<file path="src/rtl/uart_tx_scheduler_if.sv">
`default_nettype none
// ============================================================================
// Module   : uart_tx_scheduler_if
// Brief    : Stream bundle for the UART TX scheduler. It carries the NUM_SRC
//            byte-wide producer streams and the framed byte stream that goes
//            to the UART.
// Revision : 1.0 - initial release
// ============================================================================
interface uart_tx_scheduler_if #(
    parameter int NUM_SRC = 4
);
    logic [NUM_SRC*8-1:0] src_tdata;
    logic [NUM_SRC-1:0]   src_tvalid;
    logic [NUM_SRC-1:0]   src_tlast;
    logic [NUM_SRC-1:0]   src_tready;
    logic [7:0]           m_tdata;
    logic                 m_tvalid;
    logic                 m_tlast;
    logic                 m_tready;

    // Scheduler side: it sinks the producer streams and masters the UART stream.
    modport master (
        input  src_tdata, src_tvalid, src_tlast, m_tready,
        output src_tready, m_tdata, m_tvalid, m_tlast
    );

    // Environment side: it holds the producers and the UART port.
    modport slave (
        output src_tdata, src_tvalid, src_tlast, m_tready,
        input  src_tready, m_tdata, m_tvalid, m_tlast
    );
endinterface
`default_nettype wire

</file>
<file path="src/rtl/uart_tx_scheduler.sv">
`default_nettype none
// ============================================================================
// Module   : uart_tx_scheduler
// Brief    : Round-robin scheduler that shares the UART TX byte stream
//            between NUM_SRC producers. It buffers up to MAX_BURST bytes from
//            the granted source. It then emits one record made of a header,
//            a length byte and the data bytes.
//            Optional macro UART_TX_SCHED_STATS_EN adds the rec_count and
//            byte_count statistics ports.
// Revision : 1.0 - initial release
// ============================================================================
module uart_tx_scheduler #(
    parameter int         NUM_SRC      = 4,
    parameter int         MAX_BURST    = 16,
    parameter int         IDLE_TIMEOUT = 16,
    parameter logic [7:0] HDR_BASE     = 8'h08
) (
    input  wire logic           clk,
    input  wire logic           rst_n,
    uart_tx_scheduler_if.master bus,
    output logic                busy,
    output logic [2:0]          grant_idx
`ifdef UART_TX_SCHED_STATS_EN
    ,
    output logic [15:0]         rec_count,
    output logic [15:0]         byte_count
`endif
);

    localparam int c_CW    = $clog2(MAX_BURST + 1);
    localparam int c_AW    = (MAX_BURST > 1) ? $clog2(MAX_BURST) : 1;
    localparam int c_DEPTH = 1 << c_AW;
    localparam int c_TW    = $clog2(IDLE_TIMEOUT + 1);

    localparam logic [c_CW-1:0] c_MAX      = c_CW'(MAX_BURST);
    localparam logic [c_CW-1:0] c_CNT_ONE  = c_CW'(1);
    localparam logic [c_TW-1:0] c_TMO_LAST = c_TW'(IDLE_TIMEOUT - 1);
    localparam logic [c_TW-1:0] c_TMR_ONE  = c_TW'(1);

    localparam logic [2:0] c_IDLE    = 3'd0;
    localparam logic [2:0] c_COLLECT = 3'd1;
    localparam logic [2:0] c_HDR     = 3'd2;
    localparam logic [2:0] c_LEN     = 3'd3;
    localparam logic [2:0] c_DATA    = 3'd4;

    logic [2:0]          r_state;
    logic [2:0]          r_rr_ptr;
    logic [2:0]          r_grant_idx;
    logic [c_CW-1:0]     r_cnt;
    logic [c_CW-1:0]     r_rd;
    logic [c_TW-1:0]     r_timer;
    logic                r_eop;
    logic [7:0]          r_buf [c_DEPTH];

    logic                w_hit;
    logic [2:0]          w_winner;
    logic [2:0]          w_rr_next;
    int                  w_best_d;
    logic [7:0]          w_sel_data;
    logic                w_sel_valid;
    logic                w_sel_last;
    logic [NUM_SRC-1:0]  w_tready;
    logic                w_accept;
    logic                w_rd_last;
    logic [6:0]          w_hdr_type;
    logic [7:0]          w_m_tdata;
    logic                w_m_tvalid;
    logic                w_m_tlast;

    // Round-robin search: the valid source closest to rr_ptr (wrapping upward) wins.
    always_comb begin
        w_hit     = 1'b0;
        w_winner  = 3'd0;
        w_best_d  = NUM_SRC;
        for (int j = 0; j < NUM_SRC; j++) begin
            if (bus.src_tvalid[j] &&
                (((j + NUM_SRC - int'(r_rr_ptr)) % NUM_SRC) < w_best_d)) begin
                w_hit    = 1'b1;
                w_winner = 3'(j);
                w_best_d = (j + NUM_SRC - int'(r_rr_ptr)) % NUM_SRC;
            end
        end
        w_rr_next = 3'((int'(w_winner) + 1) % NUM_SRC);
    end

    // Select the granted source. Its ready is the only one raised, and only while collecting.
    always_comb begin
        w_sel_data  = 8'd0;
        w_sel_valid = 1'b0;
        w_sel_last  = 1'b0;
        w_tready    = '0;
        for (int i = 0; i < NUM_SRC; i++) begin
            if (3'(i) == r_grant_idx) begin
                w_sel_data  = bus.src_tdata[8*i +: 8];
                w_sel_valid = bus.src_tvalid[i];
                w_sel_last  = bus.src_tlast[i];
                w_tready[i] = (r_state == c_COLLECT) && (r_cnt < c_MAX);
            end
        end
    end

    assign w_accept   = |(w_tready & bus.src_tvalid);
    assign w_rd_last  = (r_rd == r_cnt - c_CNT_ONE);
    assign w_hdr_type = HDR_BASE[6:0] + {4'd0, r_grant_idx};

    // Output byte mux: header, then length, then the buffered data.
    always_comb begin
        w_m_tdata  = 8'd0;
        w_m_tvalid = 1'b0;
        w_m_tlast  = 1'b0;
        case (r_state)
            c_HDR: begin
                w_m_tvalid = 1'b1;
                w_m_tdata  = {r_eop, w_hdr_type};
            end
            c_LEN: begin
                w_m_tvalid = 1'b1;
                w_m_tdata  = 8'(r_cnt);
            end
            c_DATA: begin
                w_m_tvalid = 1'b1;
                w_m_tdata  = r_buf[r_rd[c_AW-1:0]];
                w_m_tlast  = w_rd_last;
            end
            default: begin
                w_m_tvalid = 1'b0;
            end
        endcase
    end

    // Main control: grant, collect with idle timeout, then frame out the record.
    always_ff @(posedge clk or negedge rst_n) begin
        if (!rst_n) begin
            r_state     <= c_IDLE;
            r_rr_ptr    <= 3'd0;
            r_grant_idx <= 3'd0;
            r_cnt       <= '0;
            r_rd        <= '0;
            r_timer     <= '0;
            r_eop       <= 1'b0;
        end else begin
            case (r_state)
                c_IDLE: begin
                    if (w_hit) begin
                        r_grant_idx <= w_winner;
                        r_rr_ptr    <= w_rr_next;
                        r_timer     <= '0;
                        r_state     <= c_COLLECT;
                    end
                end
                c_COLLECT: begin
                    if (w_accept) begin
                        r_cnt   <= r_cnt + c_CNT_ONE;
                        r_timer <= '0;
                        if (w_sel_last) begin
                            r_eop   <= 1'b1;
                            r_state <= c_HDR;
                        end else if (r_cnt + c_CNT_ONE == c_MAX) begin
                            r_state <= c_HDR;
                        end
                    end else if (!w_sel_valid) begin
                        // The timer saturates, so an empty burst waits without wrapping.
                        if (r_timer == c_TMO_LAST) begin
                            if (r_cnt != '0) begin
                                r_state <= c_HDR;
                            end
                        end else begin
                            r_timer <= r_timer + c_TMR_ONE;
                        end
                    end
                end
                c_HDR: begin
                    if (bus.m_tready) begin
                        r_state <= c_LEN;
                    end
                end
                c_LEN: begin
                    if (bus.m_tready) begin
                        r_rd    <= '0;
                        r_state <= c_DATA;
                    end
                end
                c_DATA: begin
                    if (bus.m_tready) begin
                        if (w_rd_last) begin
                            r_cnt   <= '0;
                            r_eop   <= 1'b0;
                            r_state <= c_IDLE;
                        end else begin
                            r_rd <= r_rd + c_CNT_ONE;
                        end
                    end
                end
                default: begin
                    r_state <= c_IDLE;
                end
            endcase
        end
    end

    // Burst buffer. It holds no reset because cnt alone marks which entries are live.
    always_ff @(posedge clk) begin
        if (w_accept) begin
            r_buf[r_cnt[c_AW-1:0]] <= w_sel_data;
        end
    end

`ifdef UART_TX_SCHED_STATS_EN
    logic [15:0] r_rec_count;
    logic [15:0] r_byte_count;

    // Count delivered payload bytes and completed records. Both counters wrap.
    always_ff @(posedge clk or negedge rst_n) begin
        if (!rst_n) begin
            r_rec_count  <= 16'd0;
            r_byte_count <= 16'd0;
        end else if (r_state == c_DATA && bus.m_tready) begin
            r_byte_count <= r_byte_count + 16'd1;
            if (w_rd_last) begin
                r_rec_count <= r_rec_count + 16'd1;
            end
        end
    end

    assign rec_count  = r_rec_count;
    assign byte_count = r_byte_count;
`endif

    assign bus.src_tready = w_tready;
    assign bus.m_tdata    = w_m_tdata;
    assign bus.m_tvalid   = w_m_tvalid;
    assign bus.m_tlast    = w_m_tlast;
    assign busy           = (r_state != c_IDLE);
    assign grant_idx      = r_grant_idx;

endmodule
`default_nettype wire

</file>
<file path="src/flat_wrapper.sv">
// flat-port wrapper written by rule: the top's interface ports become plain ports
module uart_tx_scheduler_flat 
#(
    parameter int         NUM_SRC      = 4,
    parameter int         MAX_BURST    = 16,
    parameter int         IDLE_TIMEOUT = 16,
    parameter logic [7:0] HDR_BASE     = 8'h08
)
  (clk, rst_n, busy, grant_idx, bus_src_tdata, bus_src_tvalid, bus_src_tlast, bus_m_tready, bus_src_tready, bus_m_tdata, bus_m_tvalid, bus_m_tlast);
  uart_tx_scheduler_if #(.NUM_SRC(NUM_SRC)) bus_i ();
  input  wire logic clk;
  input  wire logic rst_n;
  output logic busy;
  output logic [2:0] grant_idx;
  input wire logic [$bits(bus_i.src_tdata)-1:0] bus_src_tdata;
  input wire logic [$bits(bus_i.src_tvalid)-1:0] bus_src_tvalid;
  input wire logic [$bits(bus_i.src_tlast)-1:0] bus_src_tlast;
  input wire logic [$bits(bus_i.m_tready)-1:0] bus_m_tready;
  output wire logic [$bits(bus_i.src_tready)-1:0] bus_src_tready;
  output wire logic [$bits(bus_i.m_tdata)-1:0] bus_m_tdata;
  output wire logic [$bits(bus_i.m_tvalid)-1:0] bus_m_tvalid;
  output wire logic [$bits(bus_i.m_tlast)-1:0] bus_m_tlast;
  assign bus_i.src_tdata = bus_src_tdata;
  assign bus_i.src_tvalid = bus_src_tvalid;
  assign bus_i.src_tlast = bus_src_tlast;
  assign bus_i.m_tready = bus_m_tready;
  assign bus_src_tready = bus_i.src_tready;
  assign bus_m_tdata = bus_i.m_tdata;
  assign bus_m_tvalid = bus_i.m_tvalid;
  assign bus_m_tlast = bus_i.m_tlast;
  uart_tx_scheduler #(.NUM_SRC(NUM_SRC), .MAX_BURST(MAX_BURST), .IDLE_TIMEOUT(IDLE_TIMEOUT), .HDR_BASE(HDR_BASE)) u_core (.clk(clk), .rst_n(rst_n), .bus(bus_i), .busy(busy), .grant_idx(grant_idx));
endmodule
</file>
<file path="config.mk">
export PLATFORM = ihp-sg13g2
export DESIGN_NAME = uart_tx_scheduler_flat
export DESIGN_NICKNAME = d
export VERILOG_FILES = /design/src/rtl/uart_tx_scheduler_if.sv /design/src/rtl/uart_tx_scheduler.sv /design/src/flat_wrapper.sv
export SDC_FILE = /design/constraint.sdc
export NUM_CORES = 1
export LEC_CHECK = 0
export ABC_AREA = 1
export BUFFER_PORTS_ARGS = -buffer_cell sg13g2_buf_2
export CORE_AREA = 18 18 212 215
export DETAILED_ROUTE_END_ITERATION = 16
export DIE_AREA = 0 0 230 233
export GPL_TIMING_DRIVEN = 0
export PLACE_DENSITY = 0.59
export SETUP_SLACK_MARGIN = 0.15
export SYNTH_ARGS = -nofsm -noshare
export SYNTH_HDL_FRONTEND = slang
export SYNTH_SLANG_ARGS = --single-unit
</file>
<file path="constraint.sdc">
create_clock -name clk -period 1.85 [get_ports clk]
set_clock_uncertainty 0.2 [all_clocks]
set_input_delay 0.0925 -clock clk [delete_from_list [all_inputs] [get_ports clk]]
set_output_delay 0.0925 -clock clk [all_outputs]
set_load 0.01 [all_outputs]
</file>
==> impl_metrics.toml, run 1 <==
[outcome]
status = "finished, violations left"
violations = "hold timing, fanout limit, setup timing"

[yosys]
yosys-top-cells-count = "nand2_1 (186), o21ai_1 (158), dfrbpq_1 (151), a21oi_1 (111), inv_1 (106)"
synth_top_area_frac = 0.4969
synthTopCellsByArea = "dfrbpq_1 (50%), o21ai_1 (9.6%), nand2_1 (9.1%)"
ys_seq_area_frac = 0.4969
synth_area_sq_um = 14890
ys_seq_elements = 151
synth-main-ff-cell = "dfrbpq_1"
avgSynthCellArea_sq_um = 14.48
synthCells = 1028
yosys_warnings = 1
synthDistinctLibCells = 31
yosysMostFrequentCell = "nand2_1"
yosys.area.top_type = "dfrbpq_1"

[finish]
final-instance-count-excl-fill = 1487
area_growth_syn_to_layout_pct = 55.66
num_antenna_cells = 0
post_route_cells_drive_above_1_share = 0.3107
nets = 1523

[detailed_routing]
dr.pass1.iters = 5
wl_metal4_um = 3667
wl_metal3_um = 20470
drc = 0
ant_nets = 0
wire_per_inst_um = 31.21
wl_um = 46410
drt_iter0_drc = 699
drt-metal2-wl_um = 22090
via_per_inst = 5.902
vias = 8776

[floorplan]
coreArea_sq_um = 37290
tap_cells = 0
ios = 61
die_x_um = 230
dieArea_sq_um = 53590
num_rows = 51
die_h_um = 233
start_util = 0.3992

[clocking]
tritoncts = "built"
cts_inserted_buffers = 49
clock_sinks = 151
cts_root_buffer = "buf_8"
path_clk_slew_ns = 0.03
htreeDepth = 5
clockBufferDepth = 3
clkLatencyLatePin_ns = 0.37

[hold_path]
hp-start = "bus_src_tdata[5]"
whs_endpoint = "u_core.r_buf[0][5]"
min_path_type = "primary input to flop"
worstHoldPathCells = 5

[timing]
max_slew.worst_pin.slew_ns = 0.3400
setup_viol = 30
final_hold_viol_count = 1
fmax_mhz = 480.4
drv_fanout = 1
slew_violations = 0
setup_slack_ns = -0.2318
grt_setup_unrepaired = "yes"
min_period_over_period = 1.125
period_needed_ns = 2.082
worst_hold_slack_ns = -0.01964
slew-limit-headroom = 0.8644

[global_routing]
gr-usage-all-layers = 0.1118
grt_pass1_wl_um = 66150
gr-total-overflow = 0
first_global_vias = 8541
grt_max_degree = 17
antenna_found_initial = 0

[place]
io_buffers = 59
gp_congestion = 0.5348
dp_hpwl_um = 31600
dp.cells = 1268

[worst_setup_path]
critPathArrivalTime_ns = 1.79
cp-end-kind = "primary output"
cpMaxStageDelayCell = "nand3_1"
reg2reg_setup_slack_ns = -0.13
path_delay_family = "buffers and inverters"
critPathBufInv = 7
cp_cell_sequence = "buf_8 > inv_8 > buf_16 > buf_16 > buf_2 > buf_8 > a21oi_2 > o21ai_1 > nand3_1 > a21oi_2 > o21ai_1 > a21o_1 > buf_2"
crit_required_ns = 1.56
cp-start-kind = "flop"
worstSetupPathType = "flop to primary output"
slowest_delay_ns = 0.24
critical_path.reg2reg.endpoint = "u_core.r_state[2]"
worstRegToRegCells = 20
reg2reg_from = "u_core.r_cnt[0]"
critPathMaxFanout = 7

[power]
finalPower_mw = 15.93
vdd_drop_max_mv = 11.83
power_leakage_nw = 1125
cellPowerDensity_nw_per_um2 = 687.3

[flow_run]
maxCapViolCount = 0
[worst max path at each step]
stage,startpoint,to,slack [ns],cells after the start
after floorplan,u_core.grant_idx[0],u_core.r_buf[10][4],0.23,16
after global placement,u_core.grant_idx[1],u_core.r_buf[13][5],-0.34,7
after detailed placement,u_core.r_rd[2],bus_m_tdata[5],-0.53,11
final,u_core.r_rd[2],bus_m_tdata[0],-0.23,13
after CTS,u_core.r_rd[2],bus_m_tdata[5],-0.20,11
after global routing,u_core.r_rd[2],bus_m_tdata[5],-0.28,11
[cell type report]
cell class                      instances  area, sq um
Sequential cell                       151         7405
Clock inverter                          9        48.99
Buffer                                 70         1530
Tie cell                              129        936.2
Fill cell                            1847        14120
Clock buffer                           49         1504
Timing Repair Buffer                  274         4427
Multi-Input combinational cell        692         6586
Inverter                              113        736.6
[layout by cell type, fill, tap and decap left out, types with 5 or more instances in the layout]
master         instances
a21o_1                 6
a21oi_1               40
a21oi_2               71
a22oi_1               25
buf_1                 83
buf_16                59
buf_2                 95
buf_4                 14
buf_8                110
dfrbpq_1             147
dlygate4sd3_1         32
inv_1                 99
inv_2                  9
inv_4                 10
nand2_1              150
nand2_2               49
nand2b_1              10
nand3_1               37
nor2_1                77
nor2_2                24
nor2b_1                7
nor2b_2                8
nor3_1                 8
o21ai_1              158
tiehi                128
xnor2_1                5
[power by group]
group          internal [mW]  switching, mW
combinational           2.43           3.46
sequential              5.94          0.342
clock                   2.58           1.18
total                   10.9           4.98
[tightest hold or removal path, stage by stage]
cell	delay, ns
buf_2	0.05
a22oi_1	0.07
nand2_2	0.10
inv_2	0.08
o21ai_1	0.09
[registers in the layout (all words and copies together) (netlist names)]
name              count
u_core.r_buf        128
u_core.r_cnt          5
u_core.r_rd           5
u_core.r_timer        5
u_core.r_state        3
u_core.grant_idx      2
u_core.r_rr_ptr       2
u_core.r_eop          1
[stage by stage]
step	instance area (sq um)	setup slack [ns]	util	setup TNS (ns)
after floorplan	15810	0.2250	-	0
after global placement	16340	-0.3450	0.4383	-12.18
after detailed placement	16740	-0.5261	0.4488	-46.83
after CTS	22290	-0.2015	0.5977	-1.237
after global routing	23170	-0.2829	0.6214	-11.64
final	23170	-0.2318	0.6214	-2.112
[cells by family after synthesis]
family,count (synthesis),share of synthesized area
and+or+nand+nor,383,0.2067
AOI/OAI and AO/OA,302,0.1892
buffers and inverters,183,0.09934
DFF,151,0.4969
xor gates and xnor gates,7,0.006826
other,2,0.0009751
[per-layer routing]
layer,global-route usage,share of wire,vias up
Metal5,0.0009173,0.0041,-
Metal4,0.01245,0.079,15
Metal3,0.1825,0.44,445
Metal2,0.2589,0.48,4048
Metal1,-,-,4268
[what timing repair did]
item,CTS,global route
pin swaps,53,66
endpoints found under the setup margin,157,158
gates resized for setup,420,80
setup buffers,101,28
hold endpoints to repair,43,2
hold buffers,28,4
No activity file was read; power rests on OpenSTA's default activity.
==> run 2, diff against run 1 <==
--- a/config.mk
+++ b/config.mk
@@ -12,6 +12,7 @@
 export DIE_AREA = 0 0 230 233
 export GPL_TIMING_DRIVEN = 0
 export PLACE_DENSITY = 0.59
+export RECOVER_POWER = 50
 export SETUP_SLACK_MARGIN = 0.15
 export SYNTH_ARGS = -nofsm -noshare
 export SYNTH_HDL_FRONTEND = slang
==> run 2 against run 1 <==
  * The run still ends with hold timing, fanout limit, setup timing unresolved
  * Setup slack about the same
  * Largest power group unchanged
  * Total power about the same
  * Register-to-register slack about the same
  * Fmax about the same
  * First-iteration DRC count unchanged
  * Core utilization about the same
  * Critical path depth unchanged
==> impl_metrics.toml, run 2 (same netlist as run 1, synthesis figures left out) <==
[outcome]
status = "finished, violations left"
violations = "hold timing, fanout limit, setup timing"

[clocking]
cts_root_buffer = "buf_8"
path_clk_slew_ns = 0.03
tritoncts = "built"
cts_inserted_buffers = 49
clockBufferDepth = 3
clkLatencyLatePin_ns = 0.37
clock_sinks = 151
htreeDepth = 5

[place]
io_buffers = 59
dp_hpwl_um = 31600
gp_congestion = 0.5348
pre_cts_ws_ns = -0.5261
dp.cells = 1268
placed_area_sq_um = 16740

[power]
clkPwrFrac = 0.236
vdd_drop_max_mv = 11.83
combPwrFrac = 0.369
power_leakage_nw = 1125
p_sw_frac = 0.3128
p_seq_frac = 0.394
cellPowerDensity_nw_per_um2 = 687.4
intPower_mw = 10.94
p_sw_mw = 4.983

[detailed_routing]
via_per_inst = 5.902
wl_um = 46410
drt_iter0_drc = 699
drc = 0
dr.pass1.iters = 5
ant_nets = 0
wire_per_inst_um = 31.21
vias = 8777

[timing]
grt_setup_unrepaired = "yes"
setup_viol = 30
worst_hold_slack_ns = -0.01964
max_slew.worst_pin.slew_ns = 0.3400
slew-limit-headroom = 0.8644
min_period_over_period = 1.125
final_hold_viol_count = 1
drv_fanout = 1
setup_tns_ns = -2.114
period_needed_ns = 2.082
fmax_mhz = 480.3
slew_violations = 0
setup_slack_ns = -0.2319

[hold_path]
worstHoldPathCells = 5
min_path_type = "primary input to flop"

[flow_run]
maxCapViolCount = 0

[global_routing]
grt_pass1_wl_um = 66150
gr-total-overflow = 0
gr-usage-all-layers = 0.1118
grt_max_degree = 17
first_global_vias = 8541
antenna_found_initial = 0

[finish]
final_cell_mix = "o21ai_1 (158), nand2_1 (150), dfrbpq_1 (147)"
final_cell_area_sq_um = 23170
post_route_cells_drive_above_1_share = 0.3100
nets = 1523
final_common_cell = "o21ai_1"
largest_reg_flops = 128
num_antenna_cells = 0
final-instance-count-excl-fill = 1487
area_growth_syn_to_layout_pct = 55.65

[floorplan]
die_h_um = 233
tap_cells = 0
die_x_um = 230
ios = 61
num_rows = 51
coreArea_sq_um = 37290
start_util = 0.3992
dieArea_sq_um = 53590

[worst_setup_path]
cp-end-kind = "primary output"
cp-start-kind = "flop"
cpMaxStageDelayCell = "nand3_1"
slowest_delay_ns = 0.24
crit_required_ns = 1.56
worstSetupPathType = "flop to primary output"
critPathArrivalTime_ns = 1.79
cp_cell_sequence = "buf_8 > inv_8 > buf_16 > buf_16 > buf_2 > buf_8 > a21oi_2 > o21ai_1 > nand3_1 > a21oi_2 > o21ai_1 > a21o_1 > buf_2"
critPathMaxFanout = 7
worstRegToRegCells = 20
## run 2: cell types whose count changed in the layout (fill, tap and decap cells not counted)
| cell | change |
|---|---|
| buf_2 | -1 |
| buf_1 | +1 |
## run 2: per-stage QoR
stage	utilization	total power, mW
after floorplan	-	8.710
after global placement	0.4383	10.17
after detailed placement	0.4488	10.38
after CTS	0.5977	15.45
after global routing	0.6214	16.62
final	0.6214	15.93
## run 2: per-layer routing
metal	track usage	wire (um)	vias up
Metal1	-	-	4268
Metal2	0.2589	22090	4049
Metal3	0.1825	20470	445
Metal4	0.01245	3669	15
Metal5	0.0009173	188	-
## run 2: power by group through the flow
stage	clock network (mW)	logic, mW	registers (mW)
after floorplan	0	2.52	6.19
after global placement	0	3.91	6.26
after detailed placement	0	4.10	6.28
after CTS	3.76	5.43	6.26
after global routing	3.92	6.36	6.34
final	3.76	5.88	6.28
## run 2: final timing paths
check | from | end | slack, ns
max | u_core.r_rd[2] | bus_m_tdata[0] | -0.23
max reg2reg | u_core.r_cnt[0] | u_core.r_state[2] | -0.13
min in group asynchronous | rst_n | u_core.r_cnt[1] | 0.28
min reg2reg | u_core.r_timer[4] | u_core.r_timer[4] | 0.07
min | bus_src_tdata[5] | u_core.r_buf[0][5] | -0.02
max in group asynchronous | rst_n | u_core.r_rd[3] | 0.85
## run 2: repair_timing
item | CTS | global route
setup endpoints to repair | 157 | 158
hold buffers | 28 | 4
pin swaps | 53 | 66
setup buffers | 101 | 28
gates resized for setup | 420 | 80
hold endpoints to repair | 43 | 2
## run 2: critical path, delay by kind of cell, from the launching register on
kind	cells	cell delay, ns
buf+inv	7	0.49
compound gates	5	0.48
simple gates	1	0.24
flops	1	0.19
## run 2: final cells by class
type	instances	area, sq um
inverters	113	736.6
clock buffers	49	1504
flip-flops and latches	151	7405
plain buffers	70	1530
multi-input cells	692	6586
tie cells	129	936.2
clock inverters	9	48.99
fillers	1848	14120
repair buffers	274	4425
